==> src/rtl/pulse_count_pkg.sv <==
// Shared types for the pulse-width capture stage: default sizes, the queued
// entry layout and the counter strobe-priority encoding.
package pulse_count_pkg;

    localparam int DEF_CNT_W  = 16;
    localparam int DEF_DEPTH  = 4;
    localparam int DEF_DROP_W = 8;

    typedef struct packed {
        logic                 sat;
        logic [DEF_CNT_W-1:0] width;
    } pw_entry_t;

    typedef enum logic [1:0] {
        STB_CLR  = 2'd0,
        STB_CAP  = 2'd1,
        STB_INC  = 2'd2,
        STB_HOLD = 2'd3
    } strobe_e;

    // SCLR > LOAD > INC; the FSM never overlaps them, but the order is fixed here.
    function automatic strobe_e strobe_decode(input logic sclr, input logic load,
                                              input logic inc);
        strobe_e s;
        if (sclr)      s = STB_CLR;
        else if (load) s = STB_CAP;
        else if (inc)  s = STB_INC;
        else           s = STB_HOLD;
        return s;
    endfunction

endpackage

==> src/rtl/pulse_fifo.sv <==
// First-word-fall-through result queue. The head is kept in its own register
// so the output holds its last value once the queue drains.
module pulse_fifo #(
    parameter int W     = 17,
    parameter int DEPTH = 4
) (
    input  logic                     clk_i,
    input  logic                     rst_n_i,
    input  logic                     push_i,
    input  logic [W-1:0]             din_i,
    input  logic                     pop_i,
    output logic [W-1:0]             dout_o,
    output logic                     valid_o,
    output logic                     full_o,
    output logic                     push_ok_o,
    output logic [$clog2(DEPTH):0]   level_o
);

    localparam int AW = $clog2(DEPTH);
    localparam int LW = AW + 1;

    logic [W-1:0]  mem_q [DEPTH];
    logic [AW-1:0] wr_q, rd_q, rd_nxt;
    logic [LW-1:0] level_q, level_d;
    logic [W-1:0]  head_q, head_d;
    logic          empty, full, pop_ok, push_ok;

    assign empty   = (level_q == '0);
    assign full    = (level_q == LW'(DEPTH));
    assign pop_ok  = pop_i & ~empty;
    // A pop in the same cycle frees a slot, so a full queue still accepts.
    assign push_ok = push_i & (~full | pop_ok);
    assign rd_nxt  = rd_q + 1'b1;

    always_comb begin
        level_d = level_q;
        if (push_ok && !pop_ok)
            level_d = level_q + 1'b1;
        else if (!push_ok && pop_ok)
            level_d = level_q - 1'b1;
    end

    always_comb begin
        head_d = head_q;
        if (empty) begin
            if (push_ok)
                head_d = din_i;
        end else if (pop_ok) begin
            // Last entry leaving: the successor is either the incoming push or nothing.
            if (level_q == LW'(1)) begin
                if (push_ok)
                    head_d = din_i;
            end else begin
                head_d = mem_q[rd_nxt];
            end
        end
    end

    always_ff @(posedge clk_i or negedge rst_n_i) begin
        if (!rst_n_i) begin
            wr_q    <= '0;
            rd_q    <= '0;
            level_q <= '0;
            head_q  <= '0;
        end else begin
            if (push_ok)
                wr_q <= wr_q + 1'b1;
            if (pop_ok)
                rd_q <= rd_nxt;
            level_q <= level_d;
            head_q  <= head_d;
        end
    end

    always_ff @(posedge clk_i) begin
        if (push_ok)
            mem_q[wr_q] <= din_i;
    end

    assign dout_o    = head_q;
    assign valid_o   = ~empty;
    assign full_o    = full;
    assign push_ok_o = push_ok;
    assign level_o   = level_q;

endmodule

==> src/rtl/pulse_width_capture.sv <==
// Pulse-width counter fed by the control FSM strobes; finished widths go into
// a FWFT queue, with sticky overflow and a saturating drop counter.
module pulse_width_capture
    import pulse_count_pkg::*;
#(
    parameter int CNT_W  = DEF_CNT_W,
    parameter int DEPTH  = DEF_DEPTH,
    parameter int DROP_W = DEF_DROP_W
) (
    input  logic                     SYS_CLK,
    input  logic                     A_RESET_N,
    input  logic                     INC,
    input  logic                     SCLR,
    input  logic                     LOAD,
    input  logic                     CLR_STAT,
    input  logic                     OUT_READY,
    output logic                     OUT_VALID,
    output logic [CNT_W-1:0]         OUT_WIDTH,
    output logic                     OUT_SAT,
    output logic [$clog2(DEPTH):0]   LEVEL,
    output logic                     OVF,
    output logic [DROP_W-1:0]        DROP_CNT
);

    typedef struct packed {
        logic             sat;
        logic [CNT_W-1:0] width;
    } entry_t;

    strobe_e           stb;
    logic [CNT_W-1:0]  cnt_q, cnt_d;
    logic              sat_q, sat_d;
    logic              ovf_q, ovf_d;
    logic [DROP_W-1:0] drop_q, drop_d;
    logic              push, pop, drop, full, push_ok;
    entry_t            push_ent, head_ent;

    assign stb = strobe_decode(SCLR, LOAD, INC);

    always_comb begin
        cnt_d = cnt_q;
        sat_d = sat_q;
        case (stb)
            STB_CLR: begin
                cnt_d = '0;
                sat_d = 1'b0;
            end
            STB_INC: begin
                if (&cnt_q)
                    sat_d = 1'b1;
                else
                    cnt_d = cnt_q + 1'b1;
            end
            default: ;
        endcase
    end

    assign push           = (stb == STB_CAP);
    assign pop            = OUT_VALID & OUT_READY;
    assign push_ent.sat   = sat_q;
    assign push_ent.width = cnt_q;
    assign drop           = push & ~push_ok;

    // A drop beats a coincident CLR_STAT, leaving exactly one counted drop.
    always_comb begin
        ovf_d  = ovf_q;
        drop_d = drop_q;
        if (drop) begin
            ovf_d  = 1'b1;
            if (CLR_STAT)
                drop_d = DROP_W'(1);
            else if (!(&drop_q))
                drop_d = drop_q + 1'b1;
        end else if (CLR_STAT) begin
            ovf_d  = 1'b0;
            drop_d = '0;
        end
    end

    always_ff @(posedge SYS_CLK or negedge A_RESET_N) begin
        if (!A_RESET_N) begin
            cnt_q  <= '0;
            sat_q  <= 1'b0;
            ovf_q  <= 1'b0;
            drop_q <= '0;
        end else begin
            cnt_q  <= cnt_d;
            sat_q  <= sat_d;
            ovf_q  <= ovf_d;
            drop_q <= drop_d;
        end
    end

    pulse_fifo #(
        .W     (CNT_W + 1),
        .DEPTH (DEPTH)
    ) u_fifo (
        .clk_i     (SYS_CLK),
        .rst_n_i   (A_RESET_N),
        .push_i    (push),
        .din_i     (push_ent),
        .pop_i     (pop),
        .dout_o    (head_ent),
        .valid_o   (OUT_VALID),
        .full_o    (full),
        .push_ok_o (push_ok),
        .level_o   (LEVEL)
    );

    assign OUT_WIDTH = head_ent.width;
    assign OUT_SAT   = head_ent.sat;
    assign OVF       = ovf_q;
    assign DROP_CNT  = drop_q;

endmodule

==> config.mk <==
export PLATFORM = asap7
export DESIGN_NAME = pulse_width_capture
export DESIGN_NICKNAME = d
export VERILOG_FILES = /design/src/rtl/pulse_count_pkg.sv /design/src/rtl/pulse_fifo.sv /design/src/rtl/pulse_width_capture.sv
export SDC_FILE = /design/constraint.sdc
export NUM_CORES = 1
export LEC_CHECK = 0
export ABC_AREA = 0
export BUFFER_PORTS_ARGS = -buffer_cell BUFx2_ASAP7_75t_R
export CAP_MARGIN = 0
export CORE_ASPECT_RATIO = 1.2
export CORE_MARGIN = 0.75
export CORE_UTILIZATION = 40
export CORNER = TC
export CTS_BUF_LIST = BUFx8_ASAP7_75t_R BUFx16f_ASAP7_75t_R
export CTS_CLUSTER_DIAMETER = 5
export DETAILED_ROUTE_END_ITERATION = 8
export MAX_ROUTING_LAYER = M5
export SKIP_CTS_REPAIR_TIMING = 1
export SYNTH_ARGS = -nofsm -noshare
export SYNTH_HDL_FRONTEND = slang
export SYNTH_SLANG_ARGS = --single-unit
==> constraint.sdc <==
# times in ps, capacitances in fF
create_clock -name SYS_CLK -period 875 [get_ports SYS_CLK]
set_input_delay 131.25 -clock SYS_CLK [delete_from_list [all_inputs] [get_ports SYS_CLK]]
set_output_delay 131.25 -clock SYS_CLK [all_outputs]
set_load 5 [all_outputs]
Word-level counts from Yosys, hierarchy flattened
Memory sizes are Yosys's and may differ from the RTL's.
Cells that the tools add are included.
{"block": "word_totals", "in_bits": 7, "register_bits": 50, "output_inout_bits": 30, "word_cells": 66, "ramBits": 68, "n_memories": 1}
{"name": "u_fifo.mem_q", "depth": 4, "word_bits": 17, "rd": 1, "rd_clocked_by_memory_dff": 0, "write_ports": 1, "line_no": "pulse_fifo.sv:22", "rtl": "logic [W-1:0] mem_q [DEPTH];"}
{"block": "op_classes", "n_eq_ne": 7, "add_sub_neg": 6, "bitwise": 8, "muxes": 21, "n_reduce_logical": 15}
{"cell": "2-to-1 mux 17 bit", "n": 4}
{"cell": "2-to-1 mux 8 bit", "n": 4}
{"cell": "case mux 16 bit (2 select lines)", "n": 1}
{"cell": "adder 16 x 1 -> 16 bit, second input constant", "n": 1}
{"cell": "2-to-1 mux 16 bit", "n": 1}
{"cell": "AND reduction 16 bit", "n": 1}
{"cell": "adder 8 x 1 -> 8 bit, second input constant", "n": 1}
{"cell": "AND reduction 8 bit", "n": 1}
{"cell": "nonzero test 2 bit", "n": 4}
{"cell": "2-to-1 mux 1 bit", "n": 6}
{"cell": "2-to-1 mux 3 bit", "n": 2}
{"cell": "inequality test 2 bit, second input constant", "n": 3}
{"cell": "AND reduction 2 bit", "n": 3}
{"cell": "adder 2 x 1 -> 2 bit, second input constant", "n": 2}
{"cell": "bitwise AND 1 bit", "n": 4}
{"cell": "2-to-1 mux 2 bit", "n": 2}
{"cell": "adder 3 x 1 -> 3 bit, second input constant", "n": 1}
{"cell": "equality test 3 x 1 -> 1 bit, second input constant", "n": 1}
{"cell": "equality test 3 bit, second input constant", "n": 1}
{"cell": "zero test 3 bit", "n": 1}
{"cell": "NOT 1 bit", "n": 3}
{"cell": "subtractor 3 x 1 -> 3 bit, second input constant", "n": 1}
{"cell": "equality test 2 x 1 -> 1 bit, second input constant", "n": 1}
{"cell": "equality test 2 bit, second input constant", "n": 1}
{"cell": "other kinds (5)", "n": 7}

Longest topological paths before layout
Gate-level depths: netlist (run 1).
{"block": "logic_depth", "word_depth": 10, "ltp_mapped": 8, "ltp_nobuf": 5}

Hierarchy
A second synthesis (run 1) with hierarchy kept.
{"block": "hier_totals", "cells_unflattened": 675, "area_unflattened_um2": 88.063}
{"mod": "pulse_fifo", "area_each_um2": 65.697, "cells_each": 507, "n_inst": 1, "seq_area_each_um2": 28.927}
{"mod": "pulse_width_capture", "area_each_um2": 22.366, "cells_each": 168, "n_inst": 1, "seq_area_each_um2": 9.856}

Least setup slack after synthesis (run 1)
OpenSTA, ideal clock, no wires.
{"block": "synth_timing", "kind": "input to register", "startpoint": "input port OUT_READY", "endpoint": "memory u_fifo.mem_q[1][12]", "arrival_ps": 317.5, "cell_stages": 7, "path_slack_ps": 536.3, "setup_time_ps": 21.2, "required_ps": 853.8, "path_cell_list": "INVx1 AND4x1 BUFx3 OR4x1 BUFx2 AND2x2 AOI21x1"}
{"block": "synth_via", "elab_chain_cells": 6}
{"item": "start, declared", "line_no": "pulse_width_capture.sv:16", "rtl": "input logic OUT_READY,"}
{"item": "bitwise AND 1 bit", "line_no": "pulse_width_capture.sv:59", "rtl": "assign pop = OUT_VALID & OUT_READY;"}
{"item": "bitwise AND 1 bit", "line_no": "pulse_fifo.sv:30", "rtl": "assign pop_ok = pop_i & ~empty;"}
{"item": "bitwise OR 1 bit", "line_no": "pulse_fifo.sv:32", "rtl": "assign push_ok = push_i & (~full | pop_ok);"}
{"item": "bitwise AND 1 bit", "line_no": "pulse_fifo.sv:32"}
{"item": "2-to-1 mux 1 bit", "line_no": "pulse_fifo.sv:76", "rtl": "if (push_ok)"}
{"item": "2-to-1 mux 1 bit (not written as such)", "line_no": "pulse_fifo.sv:77", "rtl": "mem_q[wr_q] <= din_i;"}
{"item": "end, declared", "line_no": "pulse_fifo.sv:22"}
No other way between the ends.

Worst setup path after layout (run 1)
{"block": "layout_timing", "startpoint": "input port SCLR", "endpoint": "memory u_fifo.mem_q[1][13]"}
{"block": "layout_via", "elab_chain_cells": 5}
{"item": "start, declared", "line_no": "pulse_width_capture.sv:13", "rtl": "input logic SCLR,"}
{"item": "2-to-1 mux 2 bit", "line_no": "pulse_count_pkg.sv:25", "rtl": "if (sclr) s = STB_CLR;"}
{"item": "equality test 2 x 1 -> 1 bit", "line_no": "pulse_width_capture.sv:58", "rtl": "assign push = (stb == STB_CAP);"}
{"item": "bitwise AND 1 bit", "line_no": "pulse_fifo.sv:32"}
{"item": "2-to-1 mux 1 bit", "line_no": "pulse_fifo.sv:76"}
{"item": "2-to-1 mux 1 bit (not written as such)", "line_no": "pulse_fifo.sv:77"}
No other way between the ends.

==> summary.txt, run 1 <==
Clock tree
  • CTS buffer count: 17
  • CTS tree: built
  • CTS Sinks: 118
  • Clk Latency, worst-skew pair: 77 ps
  • Worst-path clk slew: 12 ps
  • H-tree depth: 4
  • CTS Buffer Depth: 2
  • Clock root cell: BUFx8

Place
  • Gpl congestion: 0.574
  • DP Area: 92.0 um^2
  • Final HPWL DP: 1.24 mm
  • PortBufs: 36
  • Place WS: 363 ps

Power
  • Seq pwr share: 35.0%
  • Comb pwr share: 37.1%
  • Clock Power Share: 27.8%
  • Worst vdd ir: 0.00224 V
  • Switching Fraction: 33.5%
  • P_sw: 303 uW
  • Power per Cell Area: 9080 mW/mm^2
  • Static Leak: 0.0757 uW
  • Int Pwr: 603 uW

Yosys
  • Synth warnings: 1
  • #FFs+latches synth: 118
  • Post-synth top cells: 97 x NAND2x1, 84 x INVx1, 84 x OA21x2, 68 x DFFHQNx1, 50 x DFFASRHQNx1
  • Synth area leaders: DFFHQNx1 23%, DFFASRHQNx1 22%, OA21x2 9.8%
  • Share of the yosys chip area belonging to registers: 44.5%
  • Yosys top cell area share: 22.8%
  • Mapped Cells: 648
  • Dominant cell type by area after synthesis: DFFHQNx1
  • Top FF cell, synth: DFFHQNx1
  • FFs w/ async S/R, synth: 42.4%
  • Post-Syn Area per Cell: 0.134 um^2
  • Post-synth cell types: 36
  • Synthesized cell area: 87.1 um^2
  • Count leader, synth: NAND2x1

Drt
  • Vias/cell: 6.91
  • Starting DRT DRC Count: 180
  • Drc violations: 0
  • Routed wire length: 1.78 mm
  • WL/cell: 2.11 um
  • Final ANT Viol Nets: 0
  • Via count: 5816
  • DRT Pass-1 Iters: 4

Hold path
  • HP Class: reg -> reg

Global route
  • Largest net degree at the start of global routing: 71
  • Congestion Overflow GR: 0
  • GR peak layer: M2
  • Global routing usage on M4: 2.11%
  • Global-route wire length before repair: 2.79 mm
  • Vias in the first global route: 5201
  • Total track usage: 11.0%
  • Grt M2 use: 20.0%
  • M3 GRT Util: 16.9%

Timing
  • Post-route minimum period: 440 ps
  • Headroom to the max-slew limit: 16.6%
  • Unrepaired setup endpoints after global routing: no
  • Tcrit/Tclk final: 50.3%
  • Setup TNS: 0 ps
  • Final hold viol count: 0
  • Worst-margin pin slew: 267 ps
  • PnR worst setup slack: 435 ps
  • Maximum clock rate: 2.27 GHz
  • Final Slew Violations: 0
  • Endpoints failing setup: 0
  • Setup Skew: 5.89 ps

Critical path
  • Critical path arrival: 497 ps
  • R2r setup slk: 438 ps
  • Worst-path cell chain: BUFx2 -> INVx1 -> NAND2x1 -> OR4x1 -> NAND2x1 -> OA21x2
  • Required time worst endpoint: 932 ps
  • Crit path max-delay family: simple AND/OR/NAND/NOR gates
  • Worst setup EP type: flip-flop
  • CP max stage cell: OR4x1
  • Max incr delay on CP: 134 ps
  • Startpoint types: input port
  • Most used cell, CP: NAND2x1
  • Bufs and invs on worst path: 2
  • Worst Setup Path Type: in -> reg
  • Critical path fanouts, max: 30

Layout
  • P&R area growth vs syn: 14.5%
  • Reg area: 38.8 um^2
  • Number of inserted diodes: 0
  • Share of layout cells above drive strength 1: 33.4%
  • Final Cell Area: 99.8 um^2
  • Area of the multi-input gates: 41.1 um^2
  • Filler Cells Inserted: 1065
  • Final net count: 718

Die
  • Die H: 17.7 um
  • Die area: 264 um^2
  • Core area: 214 um^2
  • Row count: 59
  • Die Wd: 15.0 um
  • Initial core utilization: 40.7%
  • Ports: 37

Flow run
  • Max Cap Violations: 0

Outcome
  • Outcome: completed
through the flow:
stage | std cells | hold slack (ps) | utilization, % | power, uW
final | 842 | 57.5 | 46.6 | 906
after global routing | 842 | 60.0 | 46.6 | 936
after CTS | 842 | 58.3 | 46.6 | 909
after detailed placement | 810 | 58.6 | 43.0 | 657
after global placement | 810 | 58.2 | 43.0 | 654
after floorplan | 697 | 56.0 | - | 616
final timing paths:
check | from | to | depth (start not counted)
setup / recovery | SCLR | u_fifo.mem_q[1][13] | 6
hold / removal | u_fifo.dout_o[15] | u_fifo.dout_o[15] | 1
setup reg to reg | u_fifo.level_o[2] | u_fifo.mem_q[2][13] | 4
hold reg to reg | u_fifo.dout_o[15] | u_fifo.dout_o[15] | 1
max in group asynchronous | A_RESET_N | cnt_q[13] | 1
min in group asynchronous | A_RESET_N | u_fifo.dout_o[13] | 1
worst reg2reg max path, stage delays in order (launching register included):
cell and delay [ps]:
DFFASRHQNx1 115, INVx2 29, AND4x1 74, OR4x1 135, OA21x2 68
placed cells by master (no fill, tap or decap), drive strengths merged:
cell       count
AO21           9
OR4           12
OA22           1
INV           95
AOI21         26
NAND3          1
AO32           2
AOI221         1
OR5            3
AND3          11
DFFASRHQN     50
AND2          27
OA21          84
NOR3           3
OR3           20
DFFHQN        68
AND4          14
XNOR2         12
BUF           59
CKINVDC        1
NOR2          15
OA211         43
NAND2         97
OR2            2
OAI21          8
AO221          1
AND5           5
AOI211         4
TIEHI         50
sequential cells by signal, summed over array words and instances, names as in the netlist:
register,count
u_fifo.rd_q,2
sat_q,1
u_fifo.level_o,3
u_fifo.mem_q,68
DROP_CNT,8
u_fifo.dout_o,17
cnt_q,16
OVF,1
u_fifo.wr_q,2
final cells by class:
cell class	count	area share, %
Sequential cell	118	38.9
Inverter	86	3.80
Tap cell	118	3.45
Clock buffer	22	6.63
Timing Repair Buffer	37	2.72
Clock inverter	10	1.17
Tie cell	50	2.19
Multi-Input combinational cell	401	41.2
kinds of logic after synthesis:
group	synth area share (%)
AND/OR/NAND/NOR	22.2
other	0.0502
XOR/XNOR	2.26
AO/OA/AOI/OAI	22.7
buffers and inverters	8.27
flip-flops	44.5
power groups by stage:
stage | Sequential [uW] | Combinational, uW | Clock [uW]
after CTS | 318 | 338 | 254
after detailed placement | 321 | 336 | 0
final | 318 | 337 | 252
after floorplan | 308 | 308 | 0
after global placement | 321 | 334 | 0
after global routing | 322 | 354 | 260
metal layers:
metal / share of wire (%) / up-vias / wire [um]
M7: 0 / - / 0
M6: 0 / 0 / 0
M5: 2.0 / 0 / 36
M4: 6.9 / 33 / 122
M3: 49 / 247 / 863
M2: 42 / 3291 / 753
M1: - / 2245 / -
Note: power is estimated with default switching activity, not from simulation.
==> run 2: changes to the inputs <==
clock period = 460 ps   (was 875 ps; I/O delays follow)
==> run 2 against run 1 <==
Effect of this change: non-clock buffer count increased by 10; clock skew increased by 0.40 ps; register-to-register slack lost 320 ps; via count is 0.98% lower; largest cell class unchanged; highest routed layer unchanged.
==> summary.txt, run 2 (synthesis gave the netlist of run 1 again) <==
Critical path
  • Levels on crit path: 5
  • Critical path arrival: 394 ps
  • Critical path fanouts, max: 9
  • Worst Setup Path Type: reg -> reg
  • Worst-path cell chain: OR4x2 -> OR4x1 -> NAND3x1 -> XNOR2x2 -> NOR2x1
  • Crit path max-delay family: simple AND/OR/NAND/NOR gates
  • R2R depth: 5
  • CP max stage cell: DFFASRHQNx1
  • Worst setup EP type: flip-flop
  • Max incr delay on CP: 91 ps
  • Bufs and invs on worst path: 0
  • Startpoint types: flip-flop
  • Required time worst endpoint: 515 ps

Timing
  • Post-route minimum period: 339 ps
  • Maximum clock rate: 2.95 GHz
  • WHS: 13.0 ps
  • Headroom to the max-slew limit: 28.0%
  • PnR worst setup slack: 121 ps
  • Unrepaired setup endpoints after global routing: no
  • Tcrit/Tclk final: 73.7%
  • Final hold viol count: 0
  • Setup TNS: 0 ps
  • Setup Skew: 6.30 ps
  • Worst-margin pin slew: 230 ps
  • Endpoints failing setup: 0
  • Final Slew Violations: 0

Drt
  • DRT Pass-1 Iters: 4
  • Vias/cell: 6.76
  • Routed wire length: 1.71 mm
  • WL/cell: 2.01 um
  • Drc violations: 0
  • Via count: 5759
  • Final ANT Viol Nets: 0
  • Starting DRT DRC Count: 134

Die
  • Die Wd: 15.0 um
  • Ports: 37
  • Die H: 17.7 um
  • Initial core utilization: 40.7%
  • Row count: 59
  • Die area: 264 um^2
  • Core area: 214 um^2

Power
  • Seq pwr share: 34.3%
  • Worst vdd ir: 0.00486 V
  • Power per Cell Area: 17200 mW/mm^2
  • Int Pwr: 1150 uW
  • Comb pwr share: 38.1%
  • Static Leak: 0.0773 uW
  • Switching Fraction: 33.3%
  • Power Total: 1730 uW
  • Clock Power Share: 27.5%
  • P_sw: 575 uW

Place
  • Final HPWL DP: 1.18 mm
  • Gpl congestion: 0.625
  • Place WS: 90.5 ps
  • DP Area: 92.9 um^2
  • PortBufs: 36

Layout
  • Final Cell Area: 101 um^2
  • Commonest cells after routing, fill and taps aside: 97 x NAND2x1, 84 x INVx1, 84 x OA21x2
  • Share of layout cells above drive strength 1: 34.5%
  • Max reg flops: 68
  • Area of the multi-input gates: 41.1 um^2
  • Reg area: 38.8 um^2
  • Number of inserted diodes: 0
  • Final net count: 728
  • P&R area growth vs syn: 15.3%
  • Filler Cells Inserted: 1050
  • Biggest register: u_fifo.mem_q
  • Commonest non-fill, non-tap cell in the layout: NAND2x1

Hold path
  • Worst hold path depth: 2
  • HP Class: in -> reg

Global route
  • Global-route wire length before repair: 2.78 mm
  • Total track usage: 10.8%
  • Congestion Overflow GR: 0
  • Vias in the first global route: 5383
  • Largest net degree at the start of global routing: 71

Clock tree
  • CTS tree: built
  • CTS Sinks: 118
  • CTS Buffer Depth: 2
  • Worst-path clk slew: 12 ps
  • Clk Latency, worst-skew pair: 78 ps
  • Clock root cell: BUFx8
  • CTS buffer count: 17
  • H-tree depth: 4

Outcome
  • Outcome: completed

Flow run
  • Max Cap Violations: 0
[run 2: stage by stage]
step	cells	utilization (%)
2_1_floorplan	697	-
3_3_place_gp	820	43.4
3_5_place_dp	820	43.4
4_1_cts	852	46.9
5_1_grt	852	46.9
6_report	852	46.9
[run 2: final cells by class]
cell class | count | area share [%]
repair buffers | 47 | 3.63
flip-flops and latches | 118 | 38.6
well taps | 118 | 3.42
multi-input cells | 401 | 40.9
tie cells | 50 | 2.18
clock buffers | 21 | 6.56
inverters | 86 | 3.77
clock inverters | 11 | 0.957
[run 2: routing by layer]
| metal | share of wire [%] | routed length (um) | GRT usage, % |
|---|---|---|---|
| M2 | 41 | 699 | 18.8 |
| M3 | 51 | 879 | 17.6 |
| M4 | 6.3 | 107 | 2.10 |
| M5 | 1.3 | 22 | 1.74 |
| M6 | 0 | 0 | - |
| M7 | 0 | 0 | - |
[run 2: final timing paths]
kind | startpoint | end | slack (ps)
worst min register to register | u_fifo.dout_o[0] | u_fifo.dout_o[0] | 58
worst min-delay path | CLR_STAT | DROP_CNT[7] | 13
worst max-delay path | cnt_q[7] | cnt_q[1] | 121
max in group asynchronous | A_RESET_N | cnt_q[10] | 368
worst max register to register | cnt_q[7] | cnt_q[1] | 121
min in group asynchronous | A_RESET_N | u_fifo.dout_o[13] | 32
[run 2: power by group through the flow]
stage	Clock (uW)	Sequential, uW	Combinational, uW
global placement	0	599	652
CTS	479	594	662
finish	475	593	658
global route	491	601	695
floorplan	0	586	586
detailed placement	0	600	659
==> run 3: changes to the inputs <==
ABC_AREA = 1   (was 0)
clock period = 345 ps   (was 460 ps; I/O delays follow)
==> run 3 against run 2 <==
Effect of this change: clock power up 25%; design area up 9.0%; register-to-register slack worse by 84 ps; clock-buffer cell count up 1; cell count up 11%; sequential power up 17%; area after synthesis up 8.5%; via count up 4.7%; largest cell class unchanged.
==> summary.txt, run 3 <==
Place
  • # placed instances: 914
  • PortBufs: 36
  • Final HPWL DP: 1.35 mm
  • Place WS: 33.5 ps
  • Gpl congestion: 0.610

Yosys
  • Synth area leaders: DFFHQNx1 21%, DFFASRHQNx1 20%, OAI21x1 14%
  • Synth warnings: 1
  • Post-synth cell types: 31
  • Share of the yosys chip area belonging to registers: 41.0%
  • FFs w/ async S/R, synth: 42.4%
  • Yosys top cell area share: 21.0%
  • Dominant cell type by area after synthesis: DFFHQNx1
  • Top FF cell, synth: DFFHQNx1
  • Post-synth top cells: 125 x NAND2x1, 117 x OAI21x1, 83 x INVx1, 75 x NOR2x1, 68 x DFFHQNx1
  • Post-Syn Area per Cell: 0.133 um^2
  • Mapped Cells: 713
  • #FFs+latches synth: 118
  • Synthesized cell area: 94.6 um^2
  • Count leader, synth: NAND2x1

Timing
  • Final hold viol count: 0
  • Tcrit/Tclk final: 89.3%
  • PnR worst setup slack: 36.8 ps
  • Maximum clock rate: 3.24 GHz
  • Final Slew Violations: 0
  • Post-route minimum period: 308 ps
  • WHS: 3.37 ps
  • Setup TNS: 0 ps
  • Setup Skew: 5.88 ps
  • Endpoints failing setup: 0
  • Headroom to the max-slew limit: 52.0%
  • Worst-margin pin slew: 154 ps
  • Unrepaired setup endpoints after global routing: no

Global route
  • Vias in the first global route: 5922
  • Largest net degree at the start of global routing: 34
  • Global-route wire length before repair: 2.95 mm
  • Congestion Overflow GR: 0
  • Total track usage: 10.5%

Clock tree
  • CTS Sinks: 118
  • CTS buffer count: 17
  • CTS tree: built
  • Clock root cell: BUFx8
  • H-tree depth: 4
  • Worst-path clk slew: 11 ps
  • CTS Buffer Depth: 2
  • Clk Latency, worst-skew pair: 76 ps

Die
  • Initial core utilization: 40.4%
  • Die area: 285 um^2
  • Row count: 62
  • Core area: 234 um^2
  • Die Wd: 15.5 um
  • Die H: 18.3 um
  • Ports: 37

Power
  • Power per Cell Area: 17900 mW/mm^2
  • Comb pwr share: 34.5%
  • Int Pwr: 1250 uW
  • Seq pwr share: 35.3%
  • Switching Fraction: 36.5%
  • Worst vdd ir: 0.00536 V
  • Clock Power Share: 30.2%
  • Static Leak: 0.0885 uW
  • P_sw: 715 uW

Critical path
  • Startpoint types: flip-flop
  • Crit path max-delay family: simple AND/OR/NAND/NOR gates
  • Worst-path cell chain: AND2x4 -> AOI21x1 -> BUFx3 -> AND3x1 -> BUFx6f -> NAND2x1 -> OAI21x1
  • Required time worst endpoint: 405 ps
  • Worst setup EP type: flip-flop
  • Bufs and invs on worst path: 2
  • Critical path arrival: 368 ps
  • Max incr delay on CP: 79 ps
  • Critical path fanouts, max: 24
  • CP max stage cell: DFFASRHQNx1
  • Worst Setup Path Type: reg -> reg

Drt
  • Final ANT Viol Nets: 0
  • M3 Routed Length: 933 um
  • WL/cell: 1.89 um
  • Vias/cell: 6.37
  • Via count: 6028
  • DRT Pass-1 Iters: 3
  • Starting DRT DRC Count: 78
  • Routed wire length: 1.79 mm
  • Drc violations: 0
  • M4 routed WL: 88 um
  • M2 wire length: 725 um

Layout
  • Commonest non-fill, non-tap cell in the layout: NAND2x1
  • Final Instance Count excl. Fillers: 947
  • Commonest cells after routing, fill and taps aside: 125 x NAND2x1, 117 x OAI21x1, 86 x INVx1
  • Share of layout cells above drive strength 1: 17.1%
  • Final net count: 817
  • Max reg flops: 68
  • Number of inserted diodes: 0
  • P&R area growth vs syn: 15.8%
  • Biggest register: u_fifo.mem_q

Hold path
  • HP Class: in -> async

Outcome
  • Outcome: completed

Flow run
  • Max Cap Violations: 0
[run 3: changes by cell type after synthesis, moves of 9 or more]
cell / previous run / this run
NAND2x1: 97 / 125
NAND3x1: 1 / 11
AO22x1: 0 / 20
AND4x1: 12 / 1
BUFx2: 34 / 17
NOR2x1: 15 / 75
OA21x2: 84 / 1
OA211x2: 43 / 0
OR4x1: 10 / 0
XOR2x2: 0 / 9
OAI21x1: 8 / 117
XNOR2x2: 9 / 0
[run 3: kinds of logic after synthesis]
| logic type | share of synthesized area, % |
|---|---|
| buffers and inverters | 7.43 |
| AOI/OAI and AO/OA | 22.3 |
| DFF | 41.0 |
| and+or+nand+nor | 27.6 |
| xor gates and xnor gates | 1.53 |
| other | 0.0463 |
[run 3: final timing paths]
| kind | from | depth (start not counted) | slack [ps] | endpoint |
|---|---|---|---|---|
| worst max-delay path | u_fifo.level_o[1] | 7 | 37 | u_fifo.mem_q[2][7] |
| worst min-delay path | A_RESET_N | 1 | 3 | DROP_CNT[5] |
| worst max register to register | u_fifo.level_o[1] | 7 | 37 | u_fifo.mem_q[2][7] |
| worst min register to register | u_fifo.mem_q[0][4] | 1 | 51 | u_fifo.mem_q[0][4] |
| max in group asynchronous | A_RESET_N | 2 | 247 | sat_q |
| min in group SYS_CLK | CLR_STAT | 3 | 6 | DROP_CNT[0] |
[run 3: area by class of cell]
type	count	area (um^2)
Clock buffer	22	6.47
Fill cell	1200	125
Tap cell	124	3.62
Multi-Input combinational cell	473	48.7
Sequential cell	118	38.8
Clock inverter	10	0.569
Timing Repair Buffer	64	5.35
Inverter	86	3.83
Tie cell	50	2.19
[run 3: power by group through the flow]
stage | registers, uW | clock network, uW | logic (uW)
6_report | 692 | 593 | 677
5_1_grt | 701 | 614 | 717
4_1_cts | 693 | 599 | 684
3_5_place_dp | 703 | 0 | 682
3_3_place_gp | 700 | 0 | 676
2_1_floorplan | 685 | 0 | 582
[run 3: metrics by stage]
step	utilization (%)	power, uW	instance area [um^2]
detailed placement	43.7	1390	102
floorplan	-	1270	96.7
global placement	43.7	1380	102
CTS	46.7	1980	109
finish	46.8	1960	110
global route	46.8	2030	110
[run 3: layer usage]
metal | vias to the layer above | global-route usage [%] | share of wire, %
M1 | 2426 | - | -
M2 | 3360 | 18.3 | 41
M3 | 194 | 16.8 | 52
M4 | 48 | 1.75 | 4.9
M5 | 0 | 2.34 | 2.3
M6 | 0 | - | 0
M7 | - | - | 0
